===== src/rtl/battle_pkg.sv =====
// battle_pkg: shared cell/state encodings, board constants and the mod-5 helper.
package battle_pkg;
  localparam int BOARD_N = 5;
  localparam int SHIP_MAX = 5;
  localparam int TURN_TICKS = 15;
  typedef enum logic [1:0] {WATER, SHIP, MISS, HIT} cell_t;
  typedef enum logic [3:0] {IDLE, P_WAIT, P_WRITE, P_CHECK, PC_SEARCH, PC_WRITE, PC_CHECK, WIN, LOSE} turn_state_t;
  function automatic logic [2:0] mod5(input logic [2:0] v);
    return v >= 3'd5 ? v - 3'd5 : v;
  endfunction
endpackage


===== src/rtl/turn_scheduler_if.sv =====
// turn_scheduler_if: player controls, board read/write port and status signals of the battle phase.
interface turn_scheduler_if;
  logic       start;
  logic [2:0] ships_total;
  logic       tick_1s;
  logic       player_fire;
  logic [2:0] player_i, player_j;
  logic [1:0] pc_cell_rd, pl_cell_rd;
  logic [2:0] pc_i, pc_j;
  logic       wr_en, wr_board;
  logic [2:0] wr_i, wr_j;
  logic [1:0] wr_val;
  logic       player_turn, pc_turn, victory, defeat;
  logic [3:0] turn_timer;
  logic       shot_error;
  modport master (
    output start, ships_total, tick_1s, player_fire, player_i, player_j, pc_cell_rd, pl_cell_rd,
    input  pc_i, pc_j, wr_en, wr_board, wr_i, wr_j, wr_val, player_turn, pc_turn, victory, defeat,
           turn_timer, shot_error
  );
  modport slave (
    input  start, ships_total, tick_1s, player_fire, player_i, player_j, pc_cell_rd, pl_cell_rd,
    output pc_i, pc_j, wr_en, wr_board, wr_i, wr_j, wr_val, player_turn, pc_turn, victory, defeat,
           turn_timer, shot_error
  );
endinterface


===== src/rtl/pc_shot_gen.sv =====
// pc_shot_gen: free-running LFSR seeds a PC target, then a row-major wrap scan finds an unshot cell.
module pc_shot_gen
  import battle_pkg::*;
(
  input  logic       clk,
  input  logic       rst_n,
  input  logic       start_search,
  input  logic       search_en,
  input  logic       cell_free,
  output logic       found,
  output logic       exhausted,
  output logic [2:0] pc_i,
  output logic [2:0] pc_j
);
  logic [7:0] lfsr_q;
  logic [2:0] pc_i_q, pc_j_q;
  logic [4:0] cnt_q;
  logic       adv;
  assign found = search_en & cell_free;
  assign adv = search_en & ~cell_free;
  // 25 probes cover the whole board once, so the last one failing means no free cell
  assign exhausted = adv & (cnt_q == 5'd24);
  assign pc_i = pc_i_q;
  assign pc_j = pc_j_q;
  always_ff @(posedge clk or negedge rst_n)
    if (!rst_n) begin
      lfsr_q <= 8'hA5;
      pc_i_q <= '0;
      pc_j_q <= '0;
      cnt_q  <= '0;
    end else begin
      lfsr_q <= {lfsr_q[6:0], lfsr_q[7] ^ lfsr_q[5] ^ lfsr_q[4] ^ lfsr_q[3]};
      if (start_search) begin
        pc_i_q <= mod5(lfsr_q[2:0]);
        pc_j_q <= mod5(lfsr_q[5:3]);
        cnt_q  <= '0;
      end else if (adv) begin
        pc_j_q <= pc_j_q == 3'(BOARD_N - 1) ? 3'd0 : pc_j_q + 3'd1;
        pc_i_q <= pc_j_q != 3'(BOARD_N - 1) ? pc_i_q : pc_i_q == 3'(BOARD_N - 1) ? 3'd0 : pc_i_q + 3'd1;
        cnt_q  <= cnt_q + 5'd1;
      end
    end
endmodule


===== src/rtl/turn_scheduler.sv =====
// turn_scheduler: battle-phase FSM alternating player and PC shots on one shared board write port.
module turn_scheduler
  import battle_pkg::*;
(
  input logic             clk,
  input logic             rst_n,
  turn_scheduler_if.slave bus
);
  turn_state_t state_q, state_d;
  logic [2:0] ships_q, pl_hits_q, pc_hits_q, wr_i_q, wr_j_q;
  logic [3:0] timer_q;
  cell_t      wr_val_q;
  logic       wr_en_q, wr_board_q, player_turn_q, pc_turn_q, victory_q, defeat_q, shot_err_q;
  logic       fire_ok, expire, start_search, found, exhausted;
  assign fire_ok = bus.player_fire & (bus.player_i < 3'(BOARD_N)) & (bus.player_j < 3'(BOARD_N)) & ~bus.pc_cell_rd[1];
  assign expire = bus.tick_1s & (timer_q == 4'd1);
  assign start_search = (state_d == PC_SEARCH) & (state_q != PC_SEARCH);
  always_comb begin
    state_d = state_q;
    case (state_q)
      IDLE:      state_d = bus.start ? P_WAIT : IDLE;
      P_WAIT:    state_d = fire_ok ? P_WRITE : expire ? PC_SEARCH : P_WAIT;
      P_WRITE:   state_d = P_CHECK;
      P_CHECK:   state_d = pl_hits_q == ships_q ? WIN : PC_SEARCH;
      PC_SEARCH: state_d = found ? PC_WRITE : exhausted ? LOSE : PC_SEARCH;
      PC_WRITE:  state_d = PC_CHECK;
      PC_CHECK:  state_d = pc_hits_q == ships_q ? LOSE : P_WAIT;
      default:   state_d = state_q;
    endcase
  end
  pc_shot_gen u_gen (
    .clk(clk), .rst_n(rst_n), .start_search(start_search), .search_en(state_q == PC_SEARCH),
    .cell_free(~bus.pl_cell_rd[1]), .found(found), .exhausted(exhausted), .pc_i(bus.pc_i), .pc_j(bus.pc_j)
  );
  always_ff @(posedge clk or negedge rst_n)
    if (!rst_n) begin
      state_q <= IDLE;
      ships_q <= '0;
      pl_hits_q <= '0;
      pc_hits_q <= '0;
      timer_q <= '0;
      wr_en_q <= 1'b0;
      wr_board_q <= 1'b0;
      wr_i_q <= '0;
      wr_j_q <= '0;
      wr_val_q <= WATER;
      player_turn_q <= 1'b0;
      pc_turn_q <= 1'b0;
      victory_q <= 1'b0;
      defeat_q <= 1'b0;
      shot_err_q <= 1'b0;
    end else begin
      state_q <= state_d;
      player_turn_q <= state_d == P_WAIT;
      pc_turn_q <= state_d == PC_SEARCH;
      victory_q <= victory_q | (state_d == WIN);
      defeat_q <= defeat_q | (state_d == LOSE);
      wr_en_q <= 1'b0;
      shot_err_q <= (state_q == P_WAIT) & bus.player_fire & ~fire_ok;
      if (state_q == IDLE && bus.start)
        ships_q <= bus.ships_total == 3'd0 ? 3'd1 : bus.ships_total > 3'(SHIP_MAX) ? 3'(SHIP_MAX) : bus.ships_total;
      // every entry into P_WAIT starts a fresh turn; ticks only count down while waiting
      if (state_d == P_WAIT && state_q != P_WAIT) timer_q <= 4'(TURN_TICKS);
      else if (state_q == P_WAIT && bus.tick_1s && timer_q != 4'd0) timer_q <= timer_q - 4'd1;
      if (state_q == P_WAIT && fire_ok) begin
        wr_en_q <= 1'b1;
        wr_board_q <= 1'b1;
        wr_i_q <= bus.player_i;
        wr_j_q <= bus.player_j;
        wr_val_q <= bus.pc_cell_rd[0] ? HIT : MISS;
      end
      if (state_q == PC_SEARCH && found) begin
        wr_en_q <= 1'b1;
        wr_board_q <= 1'b0;
        wr_i_q <= bus.pc_i;
        wr_j_q <= bus.pc_j;
        wr_val_q <= bus.pl_cell_rd[0] ? HIT : MISS;
      end
      if (state_q == P_WRITE && wr_val_q == HIT && pl_hits_q < 3'(SHIP_MAX)) pl_hits_q <= pl_hits_q + 3'd1;
      if (state_q == PC_WRITE && wr_val_q == HIT && pc_hits_q < 3'(SHIP_MAX)) pc_hits_q <= pc_hits_q + 3'd1;
    end
  assign bus.wr_en = wr_en_q;
  assign bus.wr_board = wr_board_q;
  assign bus.wr_i = wr_i_q;
  assign bus.wr_j = wr_j_q;
  assign bus.wr_val = wr_val_q;
  assign bus.player_turn = player_turn_q;
  assign bus.pc_turn = pc_turn_q;
  assign bus.victory = victory_q;
  assign bus.defeat = defeat_q;
  assign bus.turn_timer = timer_q;
  assign bus.shot_error = shot_err_q;
endmodule


===== src/flat_wrapper.sv =====
// flat-port wrapper written by rule: the top's interface ports become plain ports
module turn_scheduler_flat import battle_pkg::*;
  (clk, rst_n, bus_start, bus_ships_total, bus_tick_1s, bus_player_fire, bus_player_i, bus_player_j, bus_pc_cell_rd, bus_pl_cell_rd, bus_pc_i, bus_pc_j, bus_wr_en, bus_wr_board, bus_wr_i, bus_wr_j, bus_wr_val, bus_player_turn, bus_pc_turn, bus_victory, bus_defeat, bus_turn_timer, bus_shot_error);
  turn_scheduler_if bus_i ();
  input logic clk;
  input logic rst_n;
  input wire logic [$bits(bus_i.start)-1:0] bus_start;
  input wire logic [$bits(bus_i.ships_total)-1:0] bus_ships_total;
  input wire logic [$bits(bus_i.tick_1s)-1:0] bus_tick_1s;
  input wire logic [$bits(bus_i.player_fire)-1:0] bus_player_fire;
  input wire logic [$bits(bus_i.player_i)-1:0] bus_player_i;
  input wire logic [$bits(bus_i.player_j)-1:0] bus_player_j;
  input wire logic [$bits(bus_i.pc_cell_rd)-1:0] bus_pc_cell_rd;
  input wire logic [$bits(bus_i.pl_cell_rd)-1:0] bus_pl_cell_rd;
  output wire logic [$bits(bus_i.pc_i)-1:0] bus_pc_i;
  output wire logic [$bits(bus_i.pc_j)-1:0] bus_pc_j;
  output wire logic [$bits(bus_i.wr_en)-1:0] bus_wr_en;
  output wire logic [$bits(bus_i.wr_board)-1:0] bus_wr_board;
  output wire logic [$bits(bus_i.wr_i)-1:0] bus_wr_i;
  output wire logic [$bits(bus_i.wr_j)-1:0] bus_wr_j;
  output wire logic [$bits(bus_i.wr_val)-1:0] bus_wr_val;
  output wire logic [$bits(bus_i.player_turn)-1:0] bus_player_turn;
  output wire logic [$bits(bus_i.pc_turn)-1:0] bus_pc_turn;
  output wire logic [$bits(bus_i.victory)-1:0] bus_victory;
  output wire logic [$bits(bus_i.defeat)-1:0] bus_defeat;
  output wire logic [$bits(bus_i.turn_timer)-1:0] bus_turn_timer;
  output wire logic [$bits(bus_i.shot_error)-1:0] bus_shot_error;
  assign bus_i.start = bus_start;
  assign bus_i.ships_total = bus_ships_total;
  assign bus_i.tick_1s = bus_tick_1s;
  assign bus_i.player_fire = bus_player_fire;
  assign bus_i.player_i = bus_player_i;
  assign bus_i.player_j = bus_player_j;
  assign bus_i.pc_cell_rd = bus_pc_cell_rd;
  assign bus_i.pl_cell_rd = bus_pl_cell_rd;
  assign bus_pc_i = bus_i.pc_i;
  assign bus_pc_j = bus_i.pc_j;
  assign bus_wr_en = bus_i.wr_en;
  assign bus_wr_board = bus_i.wr_board;
  assign bus_wr_i = bus_i.wr_i;
  assign bus_wr_j = bus_i.wr_j;
  assign bus_wr_val = bus_i.wr_val;
  assign bus_player_turn = bus_i.player_turn;
  assign bus_pc_turn = bus_i.pc_turn;
  assign bus_victory = bus_i.victory;
  assign bus_defeat = bus_i.defeat;
  assign bus_turn_timer = bus_i.turn_timer;
  assign bus_shot_error = bus_i.shot_error;
  turn_scheduler u_core (.clk(clk), .rst_n(rst_n), .bus(bus_i));
endmodule

===== config.mk =====
export PLATFORM = ihp-sg13g2
export DESIGN_NAME = turn_scheduler_flat
export DESIGN_NICKNAME = d
export VERILOG_FILES = /design/src/rtl/battle_pkg.sv /design/src/rtl/turn_scheduler_if.sv /design/src/rtl/pc_shot_gen.sv /design/src/rtl/turn_scheduler.sv /design/src/flat_wrapper.sv
export SDC_FILE = /design/constraint.sdc
export NUM_CORES = 1
export LEC_CHECK = 0
export BUFFER_PORTS_ARGS = -buffer_cell sg13g2_buf_2
export CORE_MARGIN = 22
export CORE_UTILIZATION = 51
export CTS_BUF_LIST = sg13g2_buf_16
export CTS_CLUSTER_DIAMETER = 100
export DETAILED_ROUTE_END_ITERATION = 8
export PLACE_DENSITY = 0.85
export SLEW_MARGIN = 20
export SYNTH_ARGS = -nofsm -noshare
export SYNTH_HDL_FRONTEND = slang
export SYNTH_SLANG_ARGS = --single-unit
export TNS_END_PERCENT = 1

===== constraint.sdc =====
create_clock -name clk -period 1.66 [get_ports clk]
set_clock_uncertainty 0.1 [all_clocks]
set_input_delay 0.166 -clock clk [delete_from_list [all_inputs] [get_ports clk]]
set_output_delay 0.166 -clock clk [all_outputs]
set_load 0.005 [all_outputs]

After elaboration in Yosys (flattened, before gate mapping)
Index checks and enable logic that the tools add are counted.

operators by class
  add/subtract/negate cells = 8
  order comparisons = 7
  eq/ne operators = 21
  multiplexer cells = 35
  bitwise gates (word level) = 18
  reductions and logical operators = 17

operator list
  kind                   count
  $mux W3                16
  $pmux W4 S7            1
  $mux W4                6
  $eq A4 B3 Y1 const B   5
  $add A3 B1 Y3 const B  4
  $eq A4 B1 Y1 const B   3
  $lt A3 B3 Y1 const B   4
  $and A1 B1 Y1          10
  $logic_and A1 B1 Y1    10
  $mux W5                2
  $eq A4 B2 Y1 const B   2
  $mux W1                7
  $eq A3 B3 Y1           2
  $eq A3 B3 Y1 const B   2
  $ge A3 B3 Y1 const B   2
  $mux W2                3
  $reduce_bool A2 Y1     3
  $sub A3 B3 Y3 const B  2
  $add A5 B1 Y5 const B  1
  $eq A5 B5 Y1 const B   1
  $eq A4 B4 Y1 const B   1
  $logic_not A4 Y1       1
  $ne A4 B1 Y1 const B   1
  $ne A4 B3 Y1 const B   1
  11 further kinds       16

storage, ports and cells
  register bits = 51
  input port bits = 18
  output and inout port bits = 25

Logic depth before layout (Yosys ltp)
Gate-level depths: netlist (run 1).

  depth after elaboration = 10
  gate-level depth with buffers = 10

Cells and area by module
Synthesis (run 1) repeated with hierarchy kept, for this count alone.

unflattened totals
  cell total of the unflattened synthesis = 264
  area total of the unflattened synthesis = 4,563.0 sq um

by module, submodules not included
  module          instances  cells an instance  area each (sq um)  sequential area each (sq um)
  turn_scheduler  1          172                2,917.4            1,567.6
  pc_shot_gen     1          92                 1,645.5            930.8

Worst setup path after synthesis (run 1)
Ideal clock, no wire load.

  path type = reg-to-reg
  from = reg u_core.state_q[2]
  to = reg u_core.u_gen.pc_i_q[1], in the netlist u_core.u_gen.pc_i[1]
  setup time = 127 ps
  arrival = 1,478 ps
  data required time = 1,433 ps
  path slack = -45 ps
  stages on the path, launching flop included = 11
  buffers on the path = 3
  period minus slack after synthesis = 1,705 ps
  cell sequence = dfrbpq_1 buf_16 nor2b_2 and3_1 buf_4 a221oi_1 nand4_1 nor4_2 buf_8 nand3_1 o21ai_1

between the ends
  cells in the longest elaborated chain, start to end = 10
  elaborated cells on any way between the ends = 20
  those cells by class = 9 x eq/ne; 4 x mux; 4 x bitwise; 3 x reduce/logical

RTL lines
  item                                                                 line                                        source
  start: declaration                                                   turn_scheduler.sv:9                         turn_state_t state_q, state_d;
  start signal: assignment                                             turn_scheduler.sv:53                        state_q <= state_d;
  $eq A4 B3 Y1                                                         turn_scheduler.sv:20, turn_scheduler.sv:32
  $and A1 B1 Y1                                                        pc_shot_gen.sv:20                           assign adv = search_en & ~cell_free;
  $and A1 B1 Y1                                                        pc_shot_gen.sv:22                           assign exhausted = adv & (cnt_q == 5'd24);
  $mux W4 (2 in series)                                                turn_scheduler.sv:25                        PC_SEARCH: state_d = found ? PC_WRITE : exhausted ? LOSE : PC_SEARCH;
  $pmux W4 S7                                                          turn_scheduler.sv:20                        case (state_q)
  $eq A4 B3 Y1                                                         turn_scheduler.sv:17                        assign start_search = (state_d == PC_SEARCH) & (state_q != PC_SEARCH);
  $and A1 B1 Y1                                                        turn_scheduler.sv:17
  $ne A2 B1 Y1 (no line) / $reduce_bool A2 Y1 (equally long branches)  --
  $reduce_and A2 Y1 (no line)                                          --
  end signal: assignment                                               pc_shot_gen.sv:34                           pc_i_q <= mod5(lfsr_q[2:0]);
  end signal: assignment                                               pc_shot_gen.sv:39                           pc_i_q <= pc_j_q != 3'(BOARD_N - 1) ? pc_i_q : pc_i_q == 3'(BOARD_N - 1) ? 3'd0 : pc_i_q + 3'd1;
  end: declaration                                                     pc_shot_gen.sv:16                           logic [2:0] pc_i_q, pc_j_q;

Several ways; a longest one is shown, not always the timed one.
A chain may end at the register's enable or synchronous reset.

Final worst setup path (run 1)
  from = reg u_core.state_q[3]
  to = reg u_core.u_gen.pc_i_q[1], in the netlist u_core.u_gen.pc_i[1]

The elaborated chain is that of the path after synthesis.

==> key figures, run 1 <==
Status
  – Outcome: finished clean

Power
  – Comb power frac: 25.7%
  – Sw Share: 25.0%
  – PD cells: 869 nW/um^2
  – Leak: 256 nW
  – Sequential Power Share: 50.4%
  – Clock share of power: 23.8%
  – Net switching power: 0.00121 W
  – Maximum VDD drop: 0.0178 V
  – Cell internal pwr: 0.00361 W

Place
  – Hpwl dp: 6.46 mm
  – # port buffers: 42
  – Dpl ws: 19.4 ps
  – Placed Area: 5090 um^2
  – Gpl congestion: 0.537

Floorplanning
  – Site row count: 25
  – Core box area: 9030 um^2
  – Die H: 140 um
  – Initial Utilization: 52.0%
  – Die X: 140 um
  – Top-Level Pins: 43
  – Well Taps: 0
  – Die area: 19,600 um^2

Clock network
  – Skew-Pair Late Insertion Delay: 160 ps
  – Clk root buf: buf_16
  – CTS tree: done
  – Post-CTS Hold Buffers: 0
  – H-tree Lvls: 3
  – Cts bufs inserted: 9
  – Clock transition at path regs: 20 ps
  – Longest Clk Path Bufs: 2
  – Clock sink total: 51

Timing
  – Max Freq: 637 MHz
  – Tmin final: 1570 ps
  – Post-route setup TNS: 0 ps
  – Hold Worst Slack: 82.2 ps
  – Headroom to the max-slew limit: 85.2%
  – Finish-stage setup viols: 0
  – Slew @ Worst Pin: 371 ps
  – RSZ-0062 raised after global routing: no
  – Tcrit/Tclk final: 94.6%
  – Final worst-path setup slack: 90.2 ps
  – Pins over their fanout limit: 0
  – Endpoints failing hold: 0
  – Max Slew Vio Count: 0

Global routing
  – GRT Util Overall: 5.88%
  – Vias in the first global route: 2,026
  – Antenna violations before repair: 0
  – First-pass GRT wire length: 12.7 mm
  – GR Overflow Total: 0
  – Largest net degree at the start of global routing: 9

Synth
  – Synth warn: 1
  – Syn_area_per_cell: 18.3 um^2
  – Netlist cell types: 34
  – Syn Inst Count: 257
  – Sequential share of the synthesized area: 53.2%
  – Syn Nets: 275
  – Flops & latches, synth: 51
  – Post-Syn Area: 4690 um^2

Routing
  – Via density per instance: 6.05
  – Routed len/inst: 24.3 um
  – Via count: 2,022
  – Iteration-0 DRC Markers: 114
  – DR DRC count: 0
  – Routed Antenna Nets: 0
  – 1st-pass router iterations: 4
  – Final WL: 8.13 mm

Setup path
  – Cell seen most often among critical-path stages: buf_2
  – Worst Path Required: 1590 ps
  – WP buf/inv: 2
  – Reg2reg path depth: 9
  – Crit-path cells: nand2b_1 -> nor2_1 -> a221oi_1 -> nand4_1 -> nor4_2 -> buf_2 -> buf_2 -> nand3_1 -> o21ai_1
  – Startpoint types: register
  – Worst setup path class: reg2reg
  – R2r setup slk: 90 ps
  – Worst EP arrival: 1500 ps
  – Peak per-stage delay on the critical path: 250 ps
  – R2R Path Start: u_core.state_q[3]
  – Worst r2r dst: u_core.u_gen.pc_i[1]
  – Critical Path End Type: register
  – Crit Path Max Fanout: 7
  – CP delay by family, top: simple AND/OR/NAND/NOR gates
  – Highest-delay cell along the critical path: dfrbpq_1

Job
  – Max_cap viols: 0

Finish
  – # nets final: 349
  – Commonest non-fill, non-tap cell in the layout: dfrbpq_1
  – Final instance area: 5540 um^2
  – Fillers: 451
  – Multi-input logic area: 1910 um^2
  – Most frequent cells in the layout: dfrbpq_1, buf_2, buf_1
  – Antenna diode count: 0
  – Area delta synth->final: 18.1%
  – Core Util, Final: 61.4%
  – Sequential cell area: 2500 um^2
  – Share of cells above drive strength 1: 18.6%

Hold path
  – Hold Path Cell Cnt: 3
  – Hold_sp: bus_player_fire
  – Hold WC Path Type: in2reg
  – Worst Hold Path EP: u_core.bus.shot_error
==> metrics by stage <==
step	instances	total power (W)
after global routing	334	0.00504
after CTS	332	0.00483
after floorplan	257	0.00331
final	334	0.00482
after detailed placement	318	0.00366
after global placement	318	0.00360
==> power groups by stage <==
| stage | clock, W | combinational (W) | sequential, W |
|---|---|---|---|
| after CTS | 0.00117 | 0.00123 | 0.00243 |
| after detailed placement | 0 | 0.00122 | 0.00244 |
| final | 0.00115 | 0.00124 | 0.00243 |
| after global placement | 0 | 0.00118 | 0.00242 |
| after floorplan | 0 | 0.000938 | 0.00237 |
| after global routing | 0.00120 | 0.00136 | 0.00247 |
==> state kept, by name, indices dropped and copies added, names as in the netlist, 4 cells and up <==
signal                 flops
u_core.u_gen.cnt_q         5
u_core.u_gen.lfsr_q        8
u_core.state_q             4
u_core.bus.turn_timer      4
==> worst reg2reg max path, stage delays in order (launching register included) <==
cell and delay [ps]:
dfrbpq_1 250, nand2b_1 130, nor2_1 70, a221oi_1 210
nand4_1 180, nor4_2 120, buf_2 140, buf_2 120
nand3_1 80, o21ai_1 40
==> Yosys cell counts <==
library cell | count | area, um^2
a21o_1 | 1 | 12.7
a21oi_1 | 12 | 109
a221oi_1 | 4 | 58.1
a22oi_1 | 3 | 32.5
and2_1 | 2 | 18.1
and3_1 | 4 | 50.8
and4_1 | 1 | 14.5
and4_2 | 1 | 16.3
buf_1 | 1 | 7.26
buf_16 | 1 | 45.4
buf_4 | 1 | 14.5
buf_8 | 5 | 118
dfrbpq_1 | 51 | 2500
inv_1 | 19 | 103
mux2_1 | 14 | 254
mux2_2 | 2 | 39.9
nand2_1 | 19 | 138
nand2b_1 | 11 | 99.8
nand3_1 | 12 | 109
nand3b_1 | 1 | 12.7
nand4_1 | 3 | 32.7
nor2_1 | 20 | 145
nor2_2 | 1 | 10.9
nor2b_1 | 5 | 45.4
nor2b_2 | 1 | 12.7
nor3_1 | 13 | 118
nor4_1 | 3 | 32.7
nor4_2 | 1 | 21.8
o21ai_1 | 18 | 163
or2_1 | 5 | 45.4
or2_2 | 1 | 10.9
or3_1 | 1 | 12.7
xnor2_1 | 10 | 145
xor2_1 | 10 | 145
==> cell type report <==
cell class	count	share of cell area, %
clock buffer	9	7.36
timing repair buffer	71	10.8
sequential	51	45.1
inverter	19	1.87
multi-input combinational	179	34.5
clock inverter	5	0.491
==> worst max-delay path by stage <==
stage / from / end / slack [ps] / cells after the start
after floorplan: u_core.state_q[2] / u_core.u_gen.pc_i[1] / -50 / 10
after global placement: bus_player_i[1] / u_core.u_gen.pc_i[2] / 70 / 10
after detailed placement: bus_player_i[1] / u_core.u_gen.pc_i[2] / 20 / 10
after CTS: u_core.ships_q[0] / u_core.u_gen.pc_i[1] / 10 / 9
after global routing: u_core.state_q[3] / u_core.u_gen.pc_i[1] / 8 / 9
final: u_core.state_q[3] / u_core.u_gen.pc_i[1] / 90 / 9
==> per-layer routing <==
metal | GRT usage (%) | share of wire [%] | vias to the layer above | wire, um
Metal1 | - | - | 1073 | -
Metal2 | 16.6 | 59 | 906 | 4780
Metal3 | 8.04 | 39 | 43 | 3130
Metal5 | 0 | 0 | - | 0
Metal4 | 0 | 2.6 | 0 | 214
==> cells by family (layout without fill, tap and decap cells) <==
logic type / count (synthesis) / count (layout) / share of synthesized area (%)
buffers and inverters: 27 / 104 / 6.15
AO/OA/AOI/OAI: 38 / 38 / 8.00
XOR/XNOR: 20 / 20 / 6.18
multiplexers: 16 / 16 / 6.26
flip-flops: 51 / 51 / 53.2
AND/OR/NAND/NOR: 105 / 105 / 20.2
==> what timing repair did <==
item,4_1_cts,5_1_grt
setup endpoints to repair,0,14
setup buffers,0,2
gates resized for setup,0,1
Power figures use the tool's default switching activity.
==> inputs of run 2 (changes only) <==
PLACE_DENSITY = 0.86   (was 0.85)
SYNTH_HIERARCHICAL = 1   (was unset)
==> run 2 against run 1 <==
The run now ends with negative setup slack unresolved. Maximum frequency decreased by 13%. Core utilization is 5.9 points higher. Sequential share of layout area down 1.6 points. Final cell count grew 7.5%. Critical path depth up 4. Synthesized cell count rose by 2.7%. Clock power about the same. Sequential power is essentially flat. Non-clock buffer count increased by 14. First-iteration DRC count grew 34%. Worst setup slack lost 240 ps. Critical path type unchanged. Critical endpoint is now u_core/bus.turn_timer[3].
==> key figures, run 2 <==
Timing
  – Headroom to the max-slew limit: 90.5% (was 85.2%)
  – Tmin final: 1810 ps (was 1570 ps)
  – Max Slew Vio Count: 0 (unchanged)
  – RSZ-0062 raised after global routing: yes (was no)
  – Max Freq: 552 MHz (was 637 MHz)
  – Finish-stage setup viols: 17 (was 0)
  – Tcrit/Tclk final: 109% (was 94.6%)
  – Pins over their fanout limit: 0 (unchanged)
  – Final worst-path setup slack: -152 ps (was 90.2 ps)
  – Post-route setup TNS: -1450 ps (was 0 ps)
  – Endpoints failing hold: 0 (unchanged)
  – Slew @ Worst Pin: 238 ps (was 371 ps)

Routing
  – Routed len/inst: 24.3 um (about the same)
  – Via count: 2,179 (was 2,022)
  – Routed Antenna Nets: 0 (unchanged)
  – Iteration-0 DRC Markers: 153 (was 114)
  – Final WL: 8.73 mm (was 8.13 mm)
  – DR DRC count: 0 (unchanged)
  – Via density per instance: 6.07 (was 6.05)
  – 1st-pass router iterations: 4 (unchanged)

Global routing
  – GR Overflow Total: 0 (unchanged)
  – GRT Metal4 Usage: 0.145% (was 0%)
  – Largest net degree at the start of global routing: 9 (unchanged)
  – Vias in the first global route: 2,135 (was 2,026)
  – Metal2 Use GR: 17.6% (was 16.6%)
  – Gr busiest metal: Metal2 (unchanged)
  – First-pass GRT wire length: 13.5 mm (was 12.7 mm)
  – Antenna violations before repair: 0 (unchanged)
  – Metal3 Use GR: 8.90% (was 8.04%)
  – GRT Util Overall: 6.38% (was 5.88%)

Clock network
  – Skew-Pair Late Insertion Delay: 160 ps (about the same)
  – CTS tree: done (unchanged)
  – Longest Clk Path Bufs: 2 (unchanged)
  – Clk root buf: buf_16 (unchanged)
  – Clock transition at path regs: 20 ps (about the same)
  – Clock sink total: 51 (unchanged)
  – H-tree Lvls: 3 (unchanged)
  – Cts bufs inserted: 9 (unchanged)
  – Post-CTS Hold Buffers: 0 (unchanged)

Floorplanning
  – Initial Utilization: 53.5% (was 52.0%)
  – Die area: 19,200 um^2 (was 19,600 um^2)
  – Die X: 139 um (was 140 um)
  – Core box area: 8530 um^2 (was 9030 um^2)
  – Die H: 139 um (was 140 um)
  – Well Taps: 0 (unchanged)
  – Site row count: 24 (was 25)
  – Top-Level Pins: 43 (unchanged)

Finish
  – # nets final: 372 (was 349)
  – Commonest non-fill, non-tap cell in the layout: dfrbpq_1 (unchanged)
  – Area delta synth->final: 26.0% (was 18.1%)
  – Most frequent cells in the layout: dfrbpq_1, buf_2, buf_1 (unchanged)
  – Antenna diode count: 0 (unchanged)
  – Largest register FFs: 8 (unchanged)
  – Non-filler instance count after layout: 359 (was 334)
  – Top flop regs: u_core/u_gen/lfsr_q: 8 flops, u_core/u_gen/cnt_q: 5 flops (was u_core.u_gen.lfsr_q: 8 flops, u_core.u_gen.cnt_q: 5 flops)
  – Final instance area: 5750 um^2 (was 5540 um^2)
  – Share of cells above drive strength 1: 22.0% (was 18.6%)
  – Core Util, Final: 67.3% (was 61.4%)
  – Fillers: 396 (was 451)
  – Largest Register: u_core/u_gen/lfsr_q (was u_core.u_gen.lfsr_q)

Setup path
  – Worst Path Required: 1590 ps (about the same)
  – Peak per-stage delay on the critical path: 180 ps (was 250 ps)
  – Cell seen most often among critical-path stages: nor2b_2 (was buf_2)
  – Crit Path Max Fanout: 4 (was 7)
  – Highest-delay cell along the critical path: dfrbpq_2 (was dfrbpq_1)
  – Startpoint types: register (unchanged)
  – Worst EP arrival: 1740 ps (was 1500 ps)
  – WP buf/inv: 2 (unchanged)
  – Crit-path cells: nor2b_2 -> and2_2 -> nor2b_2 -> nand3_1 -> nor4_2 -> nor2b_2 -> buf_1 -> o21ai_1 -> a22oi_1 -> buf_2 -> and2_1 -> nand3b_1 -> o21ai_1 (was nand2b_1 -> nor2_1 -> a221oi_1 -> nand4_1 -> nor4_2 -> buf_2 -> buf_2 -> nand3_1 -> o21ai_1)
  – Worst setup path class: reg2reg (unchanged)
  – Critical Path End Type: register (unchanged)
  – CP delay by family, top: simple AND/OR/NAND/NOR gates (unchanged)

Synth
  – Top_reg_cell synth: dfrbpq_1 (unchanged)
  – Synth top area share: 54.8% (was 53.2%)
  – Netlist cell types: 32 (was 34)
  – Post-synth top cells: dfrbpq_1, nor2_1, inv_1 (was dfrbpq_1, nor2_1, inv_1, nand2_1, o21ai_1)
  – Sequential share of the synthesized area: 54.8% (was 53.2%)
  – Mux contribution to synthesized area: 1.59% (was 6.26%)
  – Synth warn: 5 (was 1)
  – Synth top area cells: dfrbpq_1, nor2_1, o21ai_1 (was dfrbpq_1, mux2_1, o21ai_1)
  – Syn Nets: 282 (was 275)
  – Xor/xnor share of the synthesized area: 6.04% (was 6.18%)
  – Largest family of logic cells by synthesized area: simple AND/OR/NAND/NOR gates (unchanged)
  – Post-Syn Area: 4560 um^2 (was 4690 um^2)
  – Syn_area_per_cell: 17.3 um^2 (was 18.3 um^2)
  – Simple-Gate Fraction of Synth Area: 24.3% (was 20.2%)
  – Syn Inst Count: 264 (was 257)
  – Post-synth top area cell: dfrbpq_1 (unchanged)
  – Flops & latches, synth: 51 (unchanged)
  – Compound-cell area share of the yosys netlist: 8.98% (was 8.00%)
  – Top-count cell post-synth: dfrbpq_1 (unchanged)

Place
  – # port buffers: 42 (unchanged)
  – Gpl congestion: 0.513 (was 0.537)
  – Placed Area: 5220 um^2 (was 5090 um^2)
  – Hpwl dp: 6.82 mm (was 6.46 mm)
  – Dpl cells: 343 (was 318)

Power
  – PD cells: 851 nW/um^2 (was 869 nW/um^2)
  – Tot Pwr: 0.00489 W (was 0.00482 W)
  – Maximum VDD drop: 0.00624 V (was 0.0178 V)
  – Leak: 218 nW (was 256 nW)

Hold path
  – Hold WC Path Type: in2reg (unchanged)

Status
  – Outcome: finished with violations (was finished clean)
  – Violated checks: negative setup slack

Job
  – Max_cap viols: 0 (unchanged)
[run 2: area by class of cell]
cell class                      instances  area, um^2  area share [%]
Timing Repair Buffer                   85         753            13.1
Inverter                               21         114            1.99
Multi-Input combinational cell        186        1930            33.6
Clock inverter                          7        38.1           0.663
Clock buffer                            9         408            7.10
Sequential cell                        51        2500            43.5
[run 2: timing repair]
action                     in CTS  in global routing
gates cloned                    0                  0
setup buffers                   0                  0
pin swaps                      13                  5
gates resized for setup        11                  2
setup endpoints to repair      17                 20
[run 2: path summary, 6_finish.rpt]
path	from	end	slack [ps]	cells past startpoint
max	u_core/state_q[2]	u_core/bus.turn_timer[3]	-150	13
max reg2reg	u_core/state_q[2]	u_core/bus.turn_timer[3]	-150	13
min in group asynchronous	rst_n	u_core/u_gen/lfsr_q[4]	160	1
min	bus_pl_cell_rd[0]	u_core/bus.wr_val[0]	70	3
min reg2reg	u_core/u_gen/lfsr_q[6]	u_core/u_gen/lfsr_q[7]	130	1
max in group asynchronous	rst_n	u_core/bus.turn_timer[3]	860	3
[run 2: per-stage QoR]
stage | hold WS [ps] | setup slack [ps]
4_1_cts | 58.4 | -202
3_3_place_gp | 120 | -101
2_1_floorplan | 112 | -242
3_5_place_dp | 130 | -203
5_1_grt | 50.3 | -330
6_report | 68.0 | -152
[run 2: kinds of logic after synthesis]
group | count (synthesis)
simple gates | 122
compound gates | 41
flops | 51
mux | 4
buf+inv | 27
xor+xnor | 19
[run 2: tightest hold or removal path, cell delays in order]
cell and delay (ps):
buf_2 60, nand2_1 30, o21ai_1 40
[run 2: power by group]
part,total (W),switching (W),internal [W]
registers,0.00240,0.000220,0.00218
clock network,0.00116,0.000362,0.000800
logic,0.00133,0.000645,0.000685
[run 2: layer usage]
| metal | up-vias | routed length (um) |
|---|---|---|
| Metal1 | 1116 | - |
| Metal2 | 986 | 4760 |
| Metal3 | 73 | 3530 |
| Metal4 | 4 | 428 |
| Metal5 | - | 12 |
==> inputs of run 3 (changes only) <==
clock period = 1.53 ns   (was 1.66 ns; I/O delays follow)
==> run 3 against run 2 <==
The run still ends with negative setup slack unresolved. Final cell count up 5.0%. Power up 9.3%. Die area unchanged. Critical path depth up 1. Sequential cell count unchanged. Global-route usage down 0.19 points. Maximum frequency up 1.1%. Hold slack worse by 6.7 ps.
==> key figures, run 3 (same netlist as run 2, synthesis figures left out) <==
Status
  – Outcome: finished with violations (unchanged)
  – Violated checks: negative setup slack (unchanged)

Setup path
  – Critical Path End Type: register (unchanged)
  – Worst Path Required: 1470 ps (was 1590 ps)
  – Startpoint types: register (unchanged)
  – Worst EP arrival: 1730 ps (was 1740 ps)
  – Crit Path Max Fanout: 5 (was 4)
  – Worst setup path class: reg2reg (unchanged)

Floorplanning
  – Die X: 139 um (unchanged)
  – Die area: 19,200 um^2 (unchanged)
  – Top-Level Pins: 43 (unchanged)
  – Well Taps: 0 (unchanged)
  – Site row count: 24 (unchanged)
  – Core box area: 8530 um^2 (unchanged)
  – Die H: 139 um (unchanged)
  – Initial Utilization: 53.5% (unchanged)

Finish
  – Share of cells above drive strength 1: 21.5% (was 22.0%)
  – Top flop regs: u_core/u_gen/lfsr_q: 8 flops, u_core/u_gen/cnt_q: 5 flops (unchanged)
  – Largest register FFs: 8 (unchanged)
  – Final instance area: 5890 um^2 (was 5750 um^2)
  – Commonest non-fill, non-tap cell in the layout: buf_1 (was dfrbpq_1)
  – Largest Register: u_core/u_gen/lfsr_q (unchanged)
  – Area delta synth->final: 29.1% (was 26.0%)
  – Core Util, Final: 69.0% (was 67.3%)
  – Most frequent cells in the layout: buf_1, dfrbpq_1, buf_2 (was dfrbpq_1, buf_2, buf_1)
  – Antenna diode count: 0 (unchanged)
  – # nets final: 390 (was 372)

Power
  – Tot Pwr: 0.00535 W (was 0.00489 W)
  – Maximum VDD drop: 0.00958 V (was 0.00624 V)
  – PD cells: 909 nW/um^2 (was 851 nW/um^2)
  – Leak: 209 nW (was 218 nW)

Routing
  – Routed Antenna Nets: 0 (unchanged)
  – Routed wl Metal3: 3.54 mm (was 3.53 mm)
  – Iteration-0 DRC Markers: 155 (was 153)
  – Top sig layer: Metal4 (was Metal5)
  – DR DRC count: 0 (unchanged)
  – Via density per instance: 5.81 (was 6.07)
  – Metal4 routed WL: 342 um (was 428 um)
  – Routed len/inst: 22.6 um (was 24.3 um)
  – Via count: 2,190 (was 2,179)
  – 1st-pass router iterations: 4 (unchanged)
  – Final WL: 8.54 mm (was 8.73 mm)
  – Wl on Metal2: 4.66 mm (was 4.76 mm)

Global routing
  – Antenna violations before repair: 0 (unchanged)
  – First-pass GRT wire length: 13.5 mm (about the same)
  – GRT Util Overall: 6.20% (was 6.38%)
  – Vias in the first global route: 2,195 (was 2,135)
  – GR Overflow Total: 0 (unchanged)
  – Largest net degree at the start of global routing: 9 (unchanged)

Clock network
  – Longest Clk Path Bufs: 2 (unchanged)
  – Clock sink total: 51 (unchanged)
  – Skew-Pair Late Insertion Delay: 160 ps (about the same)
  – Cts bufs inserted: 9 (unchanged)
  – Clock transition at path regs: 20 ps (about the same)
  – Clk root buf: buf_16 (unchanged)
  – CTS tree: done (unchanged)
  – Post-CTS setup buffer count: 0 (unchanged)
  – H-tree Lvls: 3 (unchanged)
  – Post-CTS Hold Buffers: 0 (unchanged)

Place
  – Placed Area: 5360 um^2 (was 5220 um^2)
  – # port buffers: 42 (unchanged)
  – Dpl ws: -302 ps (was -203 ps)
  – Gpl congestion: 0.512 (was 0.513)
  – Hpwl dp: 6.87 mm (was 6.82 mm)

Hold path
  – Hold WC Path Type: in2reg (unchanged)

Timing
  – Post-route setup TNS: -4090 ps (was -1450 ps)
  – Headroom to the max-slew limit: 90.6% (was 90.5%)
  – Finish-stage setup viols: 19 (was 17)
  – Tcrit/Tclk final: 117% (was 109%)
  – Final worst-path setup slack: -261 ps (was -152 ps)
  – Pins over their fanout limit: 0 (unchanged)
  – Endpoints failing hold: 0 (unchanged)
  – Max Freq: 558 MHz (was 552 MHz)
  – Tmin final: 1790 ps (was 1810 ps)
  – Slew @ Worst Pin: 236 ps (was 238 ps)
  – RSZ-0062 raised after global routing: yes (unchanged)
  – Max Slew Vio Count: 0 (unchanged)

Job
  – Max_cap viols: 0 (unchanged)
==> run 3: final cells by class <==
class / instances / area [um^2]
repair buffers: 103 / 891
clock inverters: 7 / 38.1
multi-input cells: 186 / 1940
clock buffers: 9 / 408
fillers: 399 / 2650
inverters: 21 / 114
flip-flops and latches: 51 / 2500
==> run 3: worst paths after layout <==
path,from,endpoint,slack (ps),cells past startpoint
hold / removal,bus_pl_cell_rd[0],u_core/bus.wr_val[0],60,3
min in group asynchronous,rst_n,u_core/u_gen/lfsr_q[7],130,1
setup / recovery,u_core/state_q[2],u_core/u_gen/pc_i[0],-260,14
setup reg to reg,u_core/state_q[2],u_core/u_gen/pc_i[0],-260,14
max in group asynchronous,rst_n,u_core/bus.turn_timer[2],770,3
hold reg to reg,u_core/u_gen/lfsr_q[3],u_core/u_gen/lfsr_q[4],140,0
==> run 3: worst max-delay path, cell delays in order (launching register included) <==
cell      delay [ps]
dfrbpq_2         180
nor2b_2          110
and2_2           120
nor2b_2          110
nand3_1          110
nor4_2           100
nor2b_2          140
buf_1             80
o21ai_1           60
a22oi_1          140
nor2b_2           60
and3_2           120
buf_2            100
a22oi_1           90
o21ai_1           60
==> run 3: power breakdown <==
| group | switching, W | total (W) | internal [W] |
|---|---|---|---|
| combinational | 0.000739 | 0.00152 | 0.000778 |
| clock | 0.000386 | 0.00125 | 0.000868 |
| sequential | 0.000212 | 0.00258 | 0.00237 |
==> run 3: routing by layer <==
| metal | global-route usage [%] | vias up |
|---|---|---|
| Metal5 | 0 | - |
| Metal4 | 0.145 | 0 |
| Metal3 | 9.23 | 63 |
| Metal2 | 16.3 | 969 |
| Metal1 | - | 1158 |
==> run 3: timing repair <==
item | 4_1_cts | 5_1_grt
gates cloned | 0 | 0
endpoints found under the setup margin | 19 | 21
pin swaps | 11 | 6
resized for setup | 12 | 2
endpoints found under the hold margin | 0 | 0
==> run 3: per-stage QoR <==
| step | cells | hold WS (ps) |
|---|---|---|
| 4_1_cts | 377 | 45.1 |
| 6_report | 377 | 61.3 |
| 2_1_floorplan | 264 | 112 |
| 5_1_grt | 377 | 45.7 |
| 3_5_place_dp | 361 | 138 |
| 3_3_place_gp | 361 | 125 |
